`config.mk`:
```
export PLATFORM = asap7
export DESIGN_NAME = ro_puf_measure_ctrl
export DESIGN_NICKNAME = d
export VERILOG_FILES = /design/src/rtl/ro_puf_pkg.sv /design/src/rtl/puf_window_timer.sv /design/src/rtl/ro_puf_measure_ctrl.sv
export SDC_FILE = /design/constraint.sdc
export NUM_CORES = 1
export LEC_CHECK = 0
export BUFFER_PORTS_ARGS = -buffer_cell BUFx2_ASAP7_75t_R
export CORE_ASPECT_RATIO = 0.5
export CORE_MARGIN = 1
export CORE_UTILIZATION = 30
export CORNER = BC
export DETAILED_ROUTE_END_ITERATION = 6
export MAX_ROUTING_LAYER = M5
export PLACE_DENSITY = 0.49
export SETUP_SLACK_MARGIN = 20.0
export SLEW_MARGIN = 20
export SYNTH_ARGS = -nofsm -noshare
export SYNTH_HDL_FRONTEND = slang
export SYNTH_HIERARCHICAL = 1
export SYNTH_MINIMUM_KEEP_SIZE = 0
export SYNTH_SLANG_ARGS = --single-unit
```
`constraint.sdc`:
```
# times in ps, capacitances in fF
create_clock -name clk -period 440 [get_ports clk]
set_input_delay 22 -clock clk [delete_from_list [all_inputs] [get_ports clk]]
set_output_delay 22 -clock clk [all_outputs]
set_load 0.5 [all_outputs]
```
`src/rtl/ro_puf_pkg.sv`:
```
// rtl/ro_puf_pkg.sv - shared types and constants for the RO PUF measurement controller
package ro_puf_pkg;

  typedef enum logic [2:0] {
    S_IDLE,
    S_CLEAR,
    S_RUN,
    S_SETTLE,
    S_COMPARE,
    S_DONE
  } state_t;

  localparam int CLEAR_CYC = 2;

  // Cycles from the accepted start cycle to the done pulse.
  function automatic int total_latency(input int n_bits, input int window, input int settle);
    return n_bits * (window + settle + CLEAR_CYC + 1) + 1;
  endfunction

endpackage

```
`src/rtl/puf_window_timer.sv`:
```
// rtl/puf_window_timer.sv - loadable down-counter timing the clear, gate and settle phases
module puf_window_timer #(
  parameter int W = 4
) (
  input  logic         clk,
  input  logic         reset_n,
  input  logic         load,
  input  logic [W-1:0] load_val,
  output logic         expired
);

  logic [W-1:0] r_cnt;

  always_ff @(posedge clk or negedge reset_n) begin
    if (!reset_n) begin
      r_cnt <= '0;
    end else if (load) begin
      r_cnt <= load_val;
    end else if (r_cnt != '0) begin
      r_cnt <= r_cnt - 1'b1;
    end
  end

  assign expired = (r_cnt == '0);

endmodule

```
`src/rtl/ro_puf_measure_ctrl.sv`:
```
// rtl/ro_puf_measure_ctrl.sv - sequences RO-pair selection, gating and comparison into a response word
module ro_puf_measure_ctrl
  import ro_puf_pkg::*;
#(
  parameter int N_BITS = 8,
  parameter int SEL_W  = 4,
  parameter int CNT_W  = 16,
  parameter int WINDOW = 1000,
  parameter int SETTLE = 4
) (
  input  logic               clk,
  input  logic               reset_n,
  input  logic               start,
  input  logic [2*SEL_W-1:0] challenge,
  output logic [SEL_W-1:0]   sel_a,
  output logic [SEL_W-1:0]   sel_b,
  output logic               ro_en,
  output logic               cnt_clr_n,
  input  logic [CNT_W-1:0]   count_a,
  input  logic [CNT_W-1:0]   count_b,
  output logic               busy,
  output logic               done,
  output logic [N_BITS-1:0]  response,
  output logic               tie
);

  localparam int TMR_MAX = (WINDOW > SETTLE)
                         ? ((WINDOW > CLEAR_CYC) ? WINDOW : CLEAR_CYC)
                         : ((SETTLE > CLEAR_CYC) ? SETTLE : CLEAR_CYC);
  localparam int TMR_W   = $clog2(TMR_MAX);
  localparam int IDX_W   = (N_BITS > 1) ? $clog2(N_BITS) : 1;

  state_t             r_state;
  state_t             w_state_nxt;
  logic [SEL_W-1:0]   r_base_a;
  logic [SEL_W-1:0]   r_base_b;
  logic [SEL_W-1:0]   r_sel_a;
  logic [SEL_W-1:0]   r_sel_b;
  logic [IDX_W-1:0]   r_idx;
  logic [IDX_W-1:0]   w_idx_nxt;
  logic               w_last;
  logic [N_BITS-1:0]  r_response;
  logic               r_tie;
  logic               w_tmr_load;
  logic [TMR_W-1:0]   w_tmr_val;
  logic               w_tmr_expired;

  assign w_idx_nxt = r_idx + 1'b1;
  assign w_last    = (r_idx == IDX_W'(N_BITS - 1));

  puf_window_timer #(.W(TMR_W)) u_timer (
    .clk      (clk),
    .reset_n  (reset_n),
    .load     (w_tmr_load),
    .load_val (w_tmr_val),
    .expired  (w_tmr_expired)
  );

  always_ff @(posedge clk or negedge reset_n) begin
    if (!reset_n) begin
      r_state <= S_IDLE;
    end else begin
      r_state <= w_state_nxt;
    end
  end

  // The timer is loaded on the transition into each timed phase so it reads 0 on that phase's last cycle.
  always_comb begin
    w_state_nxt = r_state;
    w_tmr_load  = 1'b0;
    w_tmr_val   = '0;
    ro_en       = 1'b0;
    cnt_clr_n   = 1'b0;
    busy        = 1'b1;
    done        = 1'b0;
    case (r_state)
      S_IDLE: begin
        busy = 1'b0;
        if (start) begin
          w_state_nxt = S_CLEAR;
          w_tmr_load  = 1'b1;
          w_tmr_val   = TMR_W'(CLEAR_CYC - 1);
        end
      end
      S_CLEAR: begin
        if (w_tmr_expired) begin
          w_state_nxt = S_RUN;
          w_tmr_load  = 1'b1;
          w_tmr_val   = TMR_W'(WINDOW - 1);
        end
      end
      S_RUN: begin
        ro_en     = 1'b1;
        cnt_clr_n = 1'b1;
        if (w_tmr_expired) begin
          w_state_nxt = S_SETTLE;
          w_tmr_load  = 1'b1;
          w_tmr_val   = TMR_W'(SETTLE - 1);
        end
      end
      S_SETTLE: begin
        cnt_clr_n = 1'b1;
        if (w_tmr_expired) begin
          w_state_nxt = S_COMPARE;
        end
      end
      S_COMPARE: begin
        cnt_clr_n = 1'b1;
        if (w_last) begin
          w_state_nxt = S_DONE;
        end else begin
          w_state_nxt = S_CLEAR;
          w_tmr_load  = 1'b1;
          w_tmr_val   = TMR_W'(CLEAR_CYC - 1);
        end
      end
      S_DONE: begin
        done        = 1'b1;
        w_state_nxt = S_IDLE;
      end
      default: begin
        w_state_nxt = S_IDLE;
      end
    endcase
  end

  // Selects move only on the edge entering CLEAR, so they are stable for the whole gate window.
  always_ff @(posedge clk or negedge reset_n) begin
    if (!reset_n) begin
      r_base_a   <= '0;
      r_base_b   <= '0;
      r_sel_a    <= '0;
      r_sel_b    <= '0;
      r_idx      <= '0;
      r_response <= '0;
      r_tie      <= 1'b0;
    end else begin
      case (r_state)
        S_IDLE: begin
          if (start) begin
            r_base_a   <= challenge[2*SEL_W-1:SEL_W];
            r_base_b   <= challenge[SEL_W-1:0];
            r_sel_a    <= challenge[2*SEL_W-1:SEL_W];
            r_sel_b    <= challenge[SEL_W-1:0];
            r_idx      <= '0;
            r_response <= '0;
            r_tie      <= 1'b0;
          end
        end
        S_COMPARE: begin
          r_response[r_idx] <= (count_a > count_b);
          if (count_a == count_b) begin
            r_tie <= 1'b1;
          end
          if (!w_last) begin
            r_idx   <= w_idx_nxt;
            r_sel_a <= r_base_a + SEL_W'(w_idx_nxt);
            r_sel_b <= r_base_b + SEL_W'(w_idx_nxt);
          end
        end
        default: begin
        end
      endcase
    end
  end

  assign sel_a    = r_sel_a;
  assign sel_b    = r_sel_b;
  assign response = r_response;
  assign tie      = r_tie;

endmodule
```
==> impl_metrics.tcl, run 1 <==
set metrics [dict create \
    status "completed" \
    hold_viol_final 0 \
    cts_tree "done" \
    m2_length_um 373 \
    seq_area_frac_synth_pct 36.8 \
    drc_errors 0 \
    power_frac_seq_pct 40.1 \
    synth_flop_cell "DFFASRHQNx1" \
    arrival_ps 353 \
    period_share_pct 71.4 \
    nNetsFinal 472 \
    grt-ovfl-total 0 \
    cts_buffers 5 \
    gp_congestion 0.554 \
    period_minus_slack_ps 314 \
    wl_m4_um 57 \
    wl_per_cell_um 1.68 \
    grt_usage_pct 6.88 \
    viasPerCell 6.28 \
    slowest_stage "DFFASRHQNx1" \
    detail-route-antenna-nets 0 \
    hold_path_class "input pin to asynchronous set/reset pin" \
    synth.distinct_cells 37 \
    synth-seq-cells 41 \
    netlist_area_um2 42.3 \
    slowest_delay_ps 66 \
    cts-htree-levels 2 \
    syn_avg_cell_area_um2 0.132 \
    grt_pass1_wl_um 1340 \
    ir_drop_uv 2330 \
    die_area_um2 195 \
    synth-async-reset-ratio_pct 100 \
    die_w_um 18.8 \
    rows 30 \
    p_leak_nw 26.9 \
    path_delay_family "compound AO/OA/AOI/OAI gates" \
    setup_viol 0 \
    fin_skew_ps 2.16 \
    wirelength_um 817 \
    crit_chain "AND3x1, AND2x4, AO21x1, OR2x2, INVx2, OA211x2, AO21x2" \
    clockPowerShare_pct 12.1 \
    p_comb_share_pct 47.7 \
    final_max_slew_viol_count 0 \
    clock_latency_ps 42 \
    dp.cells 470 \
    synthCells 320 \
    tns_ps 0 \
    drv_cap 0 \
    end_kind "register" \
    mostFrequentLayoutCell "BUFx2" \
    worst_pin_slew_ps 145 \
    p_int_uw 421 \
    portBuffers 63 \
    vias 3053 \
    grt_pass1_vias 2874 \
    cp_max_fo 27 \
    dr.pass1.iters 4 \
    drtIter0Drc 42 \
    die_h_um 10.4 \
    cts_buffer_depth 2 \
    core_um2 136 \
    start_util_pct 31.2 \
    syn_to_final_growth_pct 19.7 \
    final_layout_size_suffix_gt1_share_pct 39.4 \
    netSwitchingFraction_pct 36.4 \
    cp-start-kind "register" \
    power_uw 663 \
    yosysWarningCount 33 \
    grt_setup_unrepaired "false" \
    post-dp-hpwl_um 625 \
    p_sw_uw 241 \
    cts.sinks 41 \
    relSlewSlack_pct 54.7 \
    path_buf_inv 1 \
    fin_cells 486 \
    final_util_pct 37.3 \
    m3_wirelength_um 358 \
    most-common-layout-cells "74 x BUFx2, 46 x INVx1, 41 x DFFASRHQNx1, 41 x TIEHIx1, 38 x AO21x1" \
    path_class "register to register" \
    clk_pin_slew_worst_paths_ps 17 \
    power_density_nw_per_um2 13100 \
    grt_max_degree 42 \
    routed.top_layer "M5" \
    nFillCells 704 \
    cts-root-buf "BUFx4" \
    crit_required_ps 479 \
    n_antenna_cell 0 \
    io_pins 64 \
    fmax_ghz 3.18 \
]
-- what timing repair did --
| item | in CTS | in global routing |
|---|---|---|
| endpoints found under the hold margin | 8 | 0 |
| setup buffers | 0 | 0 |
| resized for setup | 0 | 0 |
| hold buffers | 8 | 0 |
-- layer usage --
layer  track usage [%]  vias up
M1                   -     1214
M2                12.9     1691
M3                9.24      116
M4                2.33       32
M5                1.60        0
M6                   -        0
M7                   -        -
-- synth_stat cells (all sizes together) (2+ instances only) --
master,instances,area (um2)
INV,47,2.07
DFFASRHQN,41,15.5
AO21,40,3.53
OA21,22,2.25
NOR2,19,1.66
AND3,17,1.49
XNOR2,17,2.78
AND2,16,1.46
OR2,15,1.31
BUF,13,1.08
OAI21,11,1.28
OR3,9,0.787
NAND2,7,0.612
OA211,7,0.816
AO22,5,0.656
AOI21,5,0.583
AND4,4,0.452
FA,4,0.816
MAJ,3,0.394
OR4,3,0.306
XOR2,3,0.481
AO221,2,0.306
NAND3,2,0.583
OAI22,2,0.292
TIEHI,2,0.0875
-- kinds of logic after synthesis --
family                     synth area share, %
AOI/OAI and AO/OA                         23.3
xor gates and xnor gates                  7.73
adders and majority gates                 2.86
buffers and inverters                     7.45
DFF                                       36.8
other                                    0.310
and+or+nand+nor                           21.6
-- registers in the layout, indices dropped and copies added (netlist names) --
signal,count
sel_b,4
sel_a,4
response,8
r_base_b,4
r_state,3
r_idx,3
tie,1
u_timer/r_cnt,10
r_base_a,4
-- through the flow --
| step | cell area, um2 | hold slack [ps] | setup slack [ps] |
|---|---|---|---|
| final | 50.6 | 0.453 | 126 |
| after global routing | 50.6 | 3.57 | 108 |
| after CTS | 50.6 | 3.80 | 125 |
| after detailed placement | 49.3 | 39.0 | 128 |
| after global placement | 49.3 | 39.1 | 132 |
| after floorplan | 44.0 | 5.10 | 189 |
-- layout make-up --
class,count,area (um2),share of cell area (%)
Tap cell,60,1.75,3.46
Multi-Input combinational cell,216,23.4,46.3
Sequential cell,41,15.5,30.7
Inverter,47,2.07,4.09
Timing Repair Buffer,71,5.18,10.2
Clock buffer,8,0.729,1.44
Tie cell,43,1.88,3.72
-- power by group through the flow --
stage          Combinational [mW]  Clock, mW  Sequential (mW)
2_1_floorplan               0.283          0            0.251
4_1_cts                     0.318     0.0827            0.267
3_3_place_gp                0.316          0            0.271
5_1_grt                     0.333     0.0858            0.271
6_report                    0.316     0.0804            0.266
3_5_place_dp                0.316          0            0.270
-- path summary, 6_finish.rpt --
check	start	end	slack, ps	cells after the start
max reg2reg	r_state[2]	u_timer/r_cnt[4]	126	7
min in group clk	challenge[1]	r_base_b[1]	5	3
max	r_state[2]	u_timer/r_cnt[4]	126	7
max in group asynchronous	reset_n	sel_b[3]	406	1
min reg2reg	tie	tie	40	1
min	reset_n	response[0]	0.5	1
No activity file was read; power rests on OpenSTA's default activity.
==> run 2: changes to the inputs <==
==> constraint.sdc (replaced) <==
# times in ps, capacitances in fF
create_clock -name clk -period 290 [get_ports clk]
set_input_delay 14.5 -clock clk [delete_from_list [all_inputs] [get_ports clk]]
set_output_delay 14.5 -clock clk [all_outputs]
set_load 0.5 [all_outputs]
==> impl_metrics.tcl, run 2 (synthesis gave the netlist of run 1 again) <==
set metrics [dict create \
    period_share_pct 86.6 \
    ir_drop_uv 3180 \
    ctsResizeCount 0 \
    gp_congestion 0.556 \
    cts.sinks 41 \
    final_util_pct 38.5 \
    tns_ps 0 \
    drc_errors 0 \
    dr.pass1.iters 2 \
    crit_chain "INVx1, OR2x2, FAx1, INVx1, FAx1, XNOR2x2, AND2x2, AO21x1, AO21x1" \
    multi_input_area_um2 23.4 \
    worst-r2r-setup-slack_ps 39 \
    grt_setup_unrepaired "false" \
    wl_per_cell_um 1.64 \
    timing.rr.start "r_idx[0]" \
    hold_end "r_state[0]" \
    rows 30 \
    worst_pin_slew_ps 134 \
    regToRegEndpoint "sel_b[3]" \
    hold_viol_final 0 \
    final-seq-area_um2 15.5 \
    holdPathStages 3 \
    die_w_um 18.8 \
    n_antenna_cell 0 \
    holdCritStartpoint "start" \
    timing.final.ws_setup_ps 38.9 \
    portBuffers 63 \
    crit_required_ps 320 \
    die_area_um2 195 \
    p_leak_nw 28.4 \
    fmax_ghz 3.98 \
    cp_max_fo 9 \
    nFillCells 695 \
    grt_usage_pct 7.02 \
    m2_length_um 358 \
    power_density_nw_per_um2 20400 \
    mostFrequentLayoutCell "BUFx2" \
    clock_latency_ps 43 \
    wl_m4_um 71 \
    final_max_slew_viol_count 0 \
    start_util_pct 31.2 \
    cts-htree-levels 2 \
    viasPerCell 6.17 \
    final_layout_size_suffix_gt1_share_pct 41.6 \
    path_buf_inv 2 \
    core_um2 136 \
    relSlewSlack_pct 58.0 \
    grt_pass1_wl_um 1380 \
    clk_pin_slew_worst_paths_ps 19 \
    cts-root-buf "BUFx4" \
    fin_skew_ps 2.63 \
    drv_cap 0 \
    reg2reg_depth 9 \
    detail-route-antenna-nets 0 \
    hold_path_class "input pin to register" \
    end_kind "register" \
    largest_reg_flops 10 \
    period_minus_slack_ps 251 \
    nNetsFinal 488 \
    wirelength_um 824 \
    dpl_worst_slack_ps 29.7 \
    drtIter0Drc 54 \
    most-common-layout-cells "80 x BUFx2, 46 x INVx1, 41 x DFFASRHQNx1, 41 x TIEHIx1, 38 x AO21x1" \
    setup_viol 0 \
    grt_pass1_vias 2956 \
    cp-start-kind "register" \
    status "completed" \
    slowest_stage "DFFASRHQNx1" \
    m3_wirelength_um 368 \
    cts_buffer_depth 2 \
    arrival_ps 281 \
    grt_max_degree 42 \
    vias 3095 \
    path_class "register to register" \
    grt-ovfl-total 0 \
    regMostFlops "u_timer/r_cnt" \
    post-dp-hpwl_um 617 \
    slowest_delay_ps 66 \
    io_pins 64 \
    hold_ws_ps 3.39 \
    cts_buffers 5 \
    path_delay_family "flip-flops" \
    die_h_um 10.4 \
    syn_to_final_growth_pct 23.6 \
    cts_tree "done" \
]
==> run 2: cell types whose count changed in the layout (fill, tap and decap cells not counted), sizes merged <==
| cell | delta |
|---|---|
| BUF | +16 |
==> run 2: worst reg2reg max path, stage delays in order (launching register included) <==
cell and delay [ps]:
DFFASRHQNx1 66, INVx1 30, OR2x2 27, FAx1 17, INVx1 14, FAx1 21
XNOR2x2 25, AND2x2 14, AO21x1 11, AO21x1 13
==> run 2: worst max path at each step <==
stage                     start  cells after the start               end
2_1_floorplan        r_state[0]                     11  u_timer/r_cnt[2]
3_3_place_gp   u_timer/r_cnt[0]                      8  u_timer/r_cnt[4]
3_5_place_dp   u_timer/r_cnt[0]                      8  u_timer/r_cnt[2]
4_1_cts        u_timer/r_cnt[0]                      8  u_timer/r_cnt[2]
5_1_grt        u_timer/r_cnt[0]                      8  u_timer/r_cnt[2]
6_report               r_idx[0]                      9          sel_b[3]
==> run 2: layer usage <==
layer | track usage, % | vias to the layer above | part of all wire (%)
M1 | - | 1245 | -
M2 | 12.9 | 1675 | 43
M3 | 9.79 | 141 | 45
M4 | 2.39 | 34 | 8.6
M5 | 1.48 | 0 | 3.0
M6 | - | 0 | 0
M7 | - | - | 0
==> run 2: area by class of cell <==
type	instances	share of cell area [%]
well taps	60	3.35
clock buffers	8	2.09
repair buffers	87	12.3
multi-input cells	216	44.9
inverters	47	3.96
flip-flops and latches	41	29.8
tie cells	43	3.60
==> run 2: repair_timing <==
item,CTS,global route
endpoints found under the hold margin,26,0
hold buffers,17,0
setup endpoints to repair,0,2
setup buffers,0,3
==> run 2: power breakdown <==
part	internal [mW]	switching (mW)
Sequential	0.303	0.0961
Clock	0.0954	0.0734
Combinational	0.292	0.204
==> run 2: per-stage QoR <==
| stage | power [mW] | cells | instance area (um2) |
|---|---|---|---|
| after floorplan | 0.811 | 360 | 44.0 |
| after global placement | 0.893 | 474 | 49.6 |
| after detailed placement | 0.891 | 474 | 49.6 |
| after CTS | 1.06 | 499 | 52.0 |
| after global routing | 1.10 | 502 | 52.2 |
| final | 1.06 | 502 | 52.2 |
==> run 3: changes to the inputs <==
--- a/config.mk
+++ b/config.mk
@@ -7,13 +7,13 @@
 export LEC_CHECK = 0
 export BUFFER_PORTS_ARGS = -buffer_cell BUFx2_ASAP7_75t_R
 export CORE_ASPECT_RATIO = 0.5
-export CORE_MARGIN = 1
-export CORE_UTILIZATION = 30
+export CORE_UTILIZATION = 55
 export CORNER = BC
 export DETAILED_ROUTE_END_ITERATION = 6
 export MAX_ROUTING_LAYER = M5
-export PLACE_DENSITY = 0.49
+export PLACE_DENSITY = 0.79
 export SETUP_SLACK_MARGIN = 20.0
+export SKIP_CTS_REPAIR_TIMING = 1
 export SLEW_MARGIN = 20
 export SYNTH_ARGS = -nofsm -noshare
 export SYNTH_HDL_FRONTEND = slang
==> impl_metrics.tcl, run 3 (synthesis gave the netlist of run 1 again) <==
set metrics [dict create \
    core_um2 73.5 \
    grt_setup_unrepaired "false" \
    grt-ovfl-total 0 \
    cp_max_fo 11 \
    most-common-layout-cells "80 x BUFx2, 46 x INVx1, 41 x DFFASRHQNx1, 41 x TIEHIx1, 38 x AO21x1" \
    grt_pass1_wl_um 1300 \
    die_h_um 8.20 \
    final_layout_size_suffix_gt1_share_pct 41.0 \
    post-dp-hpwl_um 593 \
    path_class "register to register" \
    grt_usage_pct 10.7 \
    m2_length_um 289 \
    viasPerCell 6.43 \
    dr.pass1.iters 3 \
    cp-start-kind "register" \
    tns_ps 0 \
    detail-route-antenna-nets 0 \
    drtIter0Drc 88 \
    cts_tree "done" \
    cts-htree-levels 2 \
    fin_area_um2 51.1 \
    p_leak_nw 27.7 \
    worst_pin_slew_ps 138 \
    cts-root-buf "BUFx4" \
    clock_latency_ps 42 \
    vias 3091 \
    setup_viol 0 \
    cts_buffer_depth 2 \
    die_w_um 14.4 \
    ir_drop_uv 7670 \
    arrival_ps 299 \
    nNetsFinal 483 \
    start_util_pct 57.5 \
    clk_pin_slew_worst_paths_ps 18 \
    routed.top_layer "M5" \
    period_minus_slack_ps 259 \
    crit_required_ps 331 \
    fin_skew_ps 2.26 \
    fmax_ghz 3.87 \
    regMostFlops "u_timer/r_cnt" \
    drv_cap 0 \
    hold_ws_ps 4.23 \
    wl_m4_um 73 \
    n_antenna_cell 0 \
    end_kind "register" \
    relSlewSlack_pct 56.8 \
    status "completed" \
    wirelength_um 781 \
    grt_pass1_vias 2986 \
    period_share_pct 89.2 \
    wl_per_cell_um 1.62 \
    grt_max_degree 42 \
    syn_to_final_growth_pct 20.9 \
    largest_reg_flops 10 \
    power_density_nw_per_um2 20200 \
    gp_congestion 0.589 \
    hold_viol_final 0 \
    hold_path_class "input pin to asynchronous set/reset pin" \
    rows 22 \
    io_pins 64 \
    drc_errors 0 \
    mostFrequentLayoutCell "BUFx2" \
    place_area_um2 49.0 \
    cts.sinks 41 \
    final_max_slew_viol_count 0 \
    m3_wirelength_um 384 \
    portBuffers 63 \
    die_area_um2 118 \
    cts_buffers 5 \
]
[run 3: cell count changes in the layout (fill, tap and decap cells not counted), sizes merged]
cell | before | now
BUF | 95 | 88
INV | 47 | 49
[run 3: per-layer routing]
metal	vias to the layer above	global-route usage, %
M6	0	-
M2	1659	17.9
M3	167	17.1
M5	0	2.25
M4	32	2.95
M1	1233	-
M7	-	-
[run 3: per-stage QoR]
step / util (%) / worst slack, ps / power (mW) / std cells
floorplan: - / 38.5 / 0.811 / 360
global placement: 66.7 / 39.6 / 0.880 / 456
detailed placement: 66.7 / 34.8 / 0.889 / 456
CTS: 67.9 / 33.1 / 1.03 / 464
global route: 69.6 / 21.7 / 1.07 / 481
finish: 69.6 / 31.4 / 1.03 / 481
[run 3: worst paths after layout]
kind                                     to  depth (start not counted)        startpoint  slack [ps]
min in group clk                 r_state[0]                          3             start           6
min reg2reg                             tie                          1               tie          39
max                        u_timer/r_cnt[2]                          8  u_timer/r_cnt[0]          31
max reg2reg                u_timer/r_cnt[2]                          8  u_timer/r_cnt[0]          31
max in group asynchronous       r_base_b[3]                          2           reset_n         256
min                             response[0]                          2           reset_n           4
[run 3: report_power, final]
part / switching, mW / internal, mW
Clock: 0.0738 / 0.0682
Sequential: 0.0995 / 0.303
Combinational: 0.203 / 0.284
Total: 0.376 / 0.655
[run 3: critical path, cell delays in order, from the launching register on]
cell         delay (ps)
DFFASRHQNx1          57
AND5x2               45
NAND3x2              15
INVx1                18
AND3x1               23
OR2x2                27
INVx2                18
OA211x2              33
AO21x2               18
[run 3: cell type report]
class                   instances  area (um2)
multi-input cells             216        23.4
well taps                      44        1.28
clock buffers                   6       0.744
clock inverters                 2       0.146
tie cells                      43        1.88
flip-flops and latches         41        15.5
inverters                      47        2.07
repair buffers                 82        6.01
fillers                       382        22.3
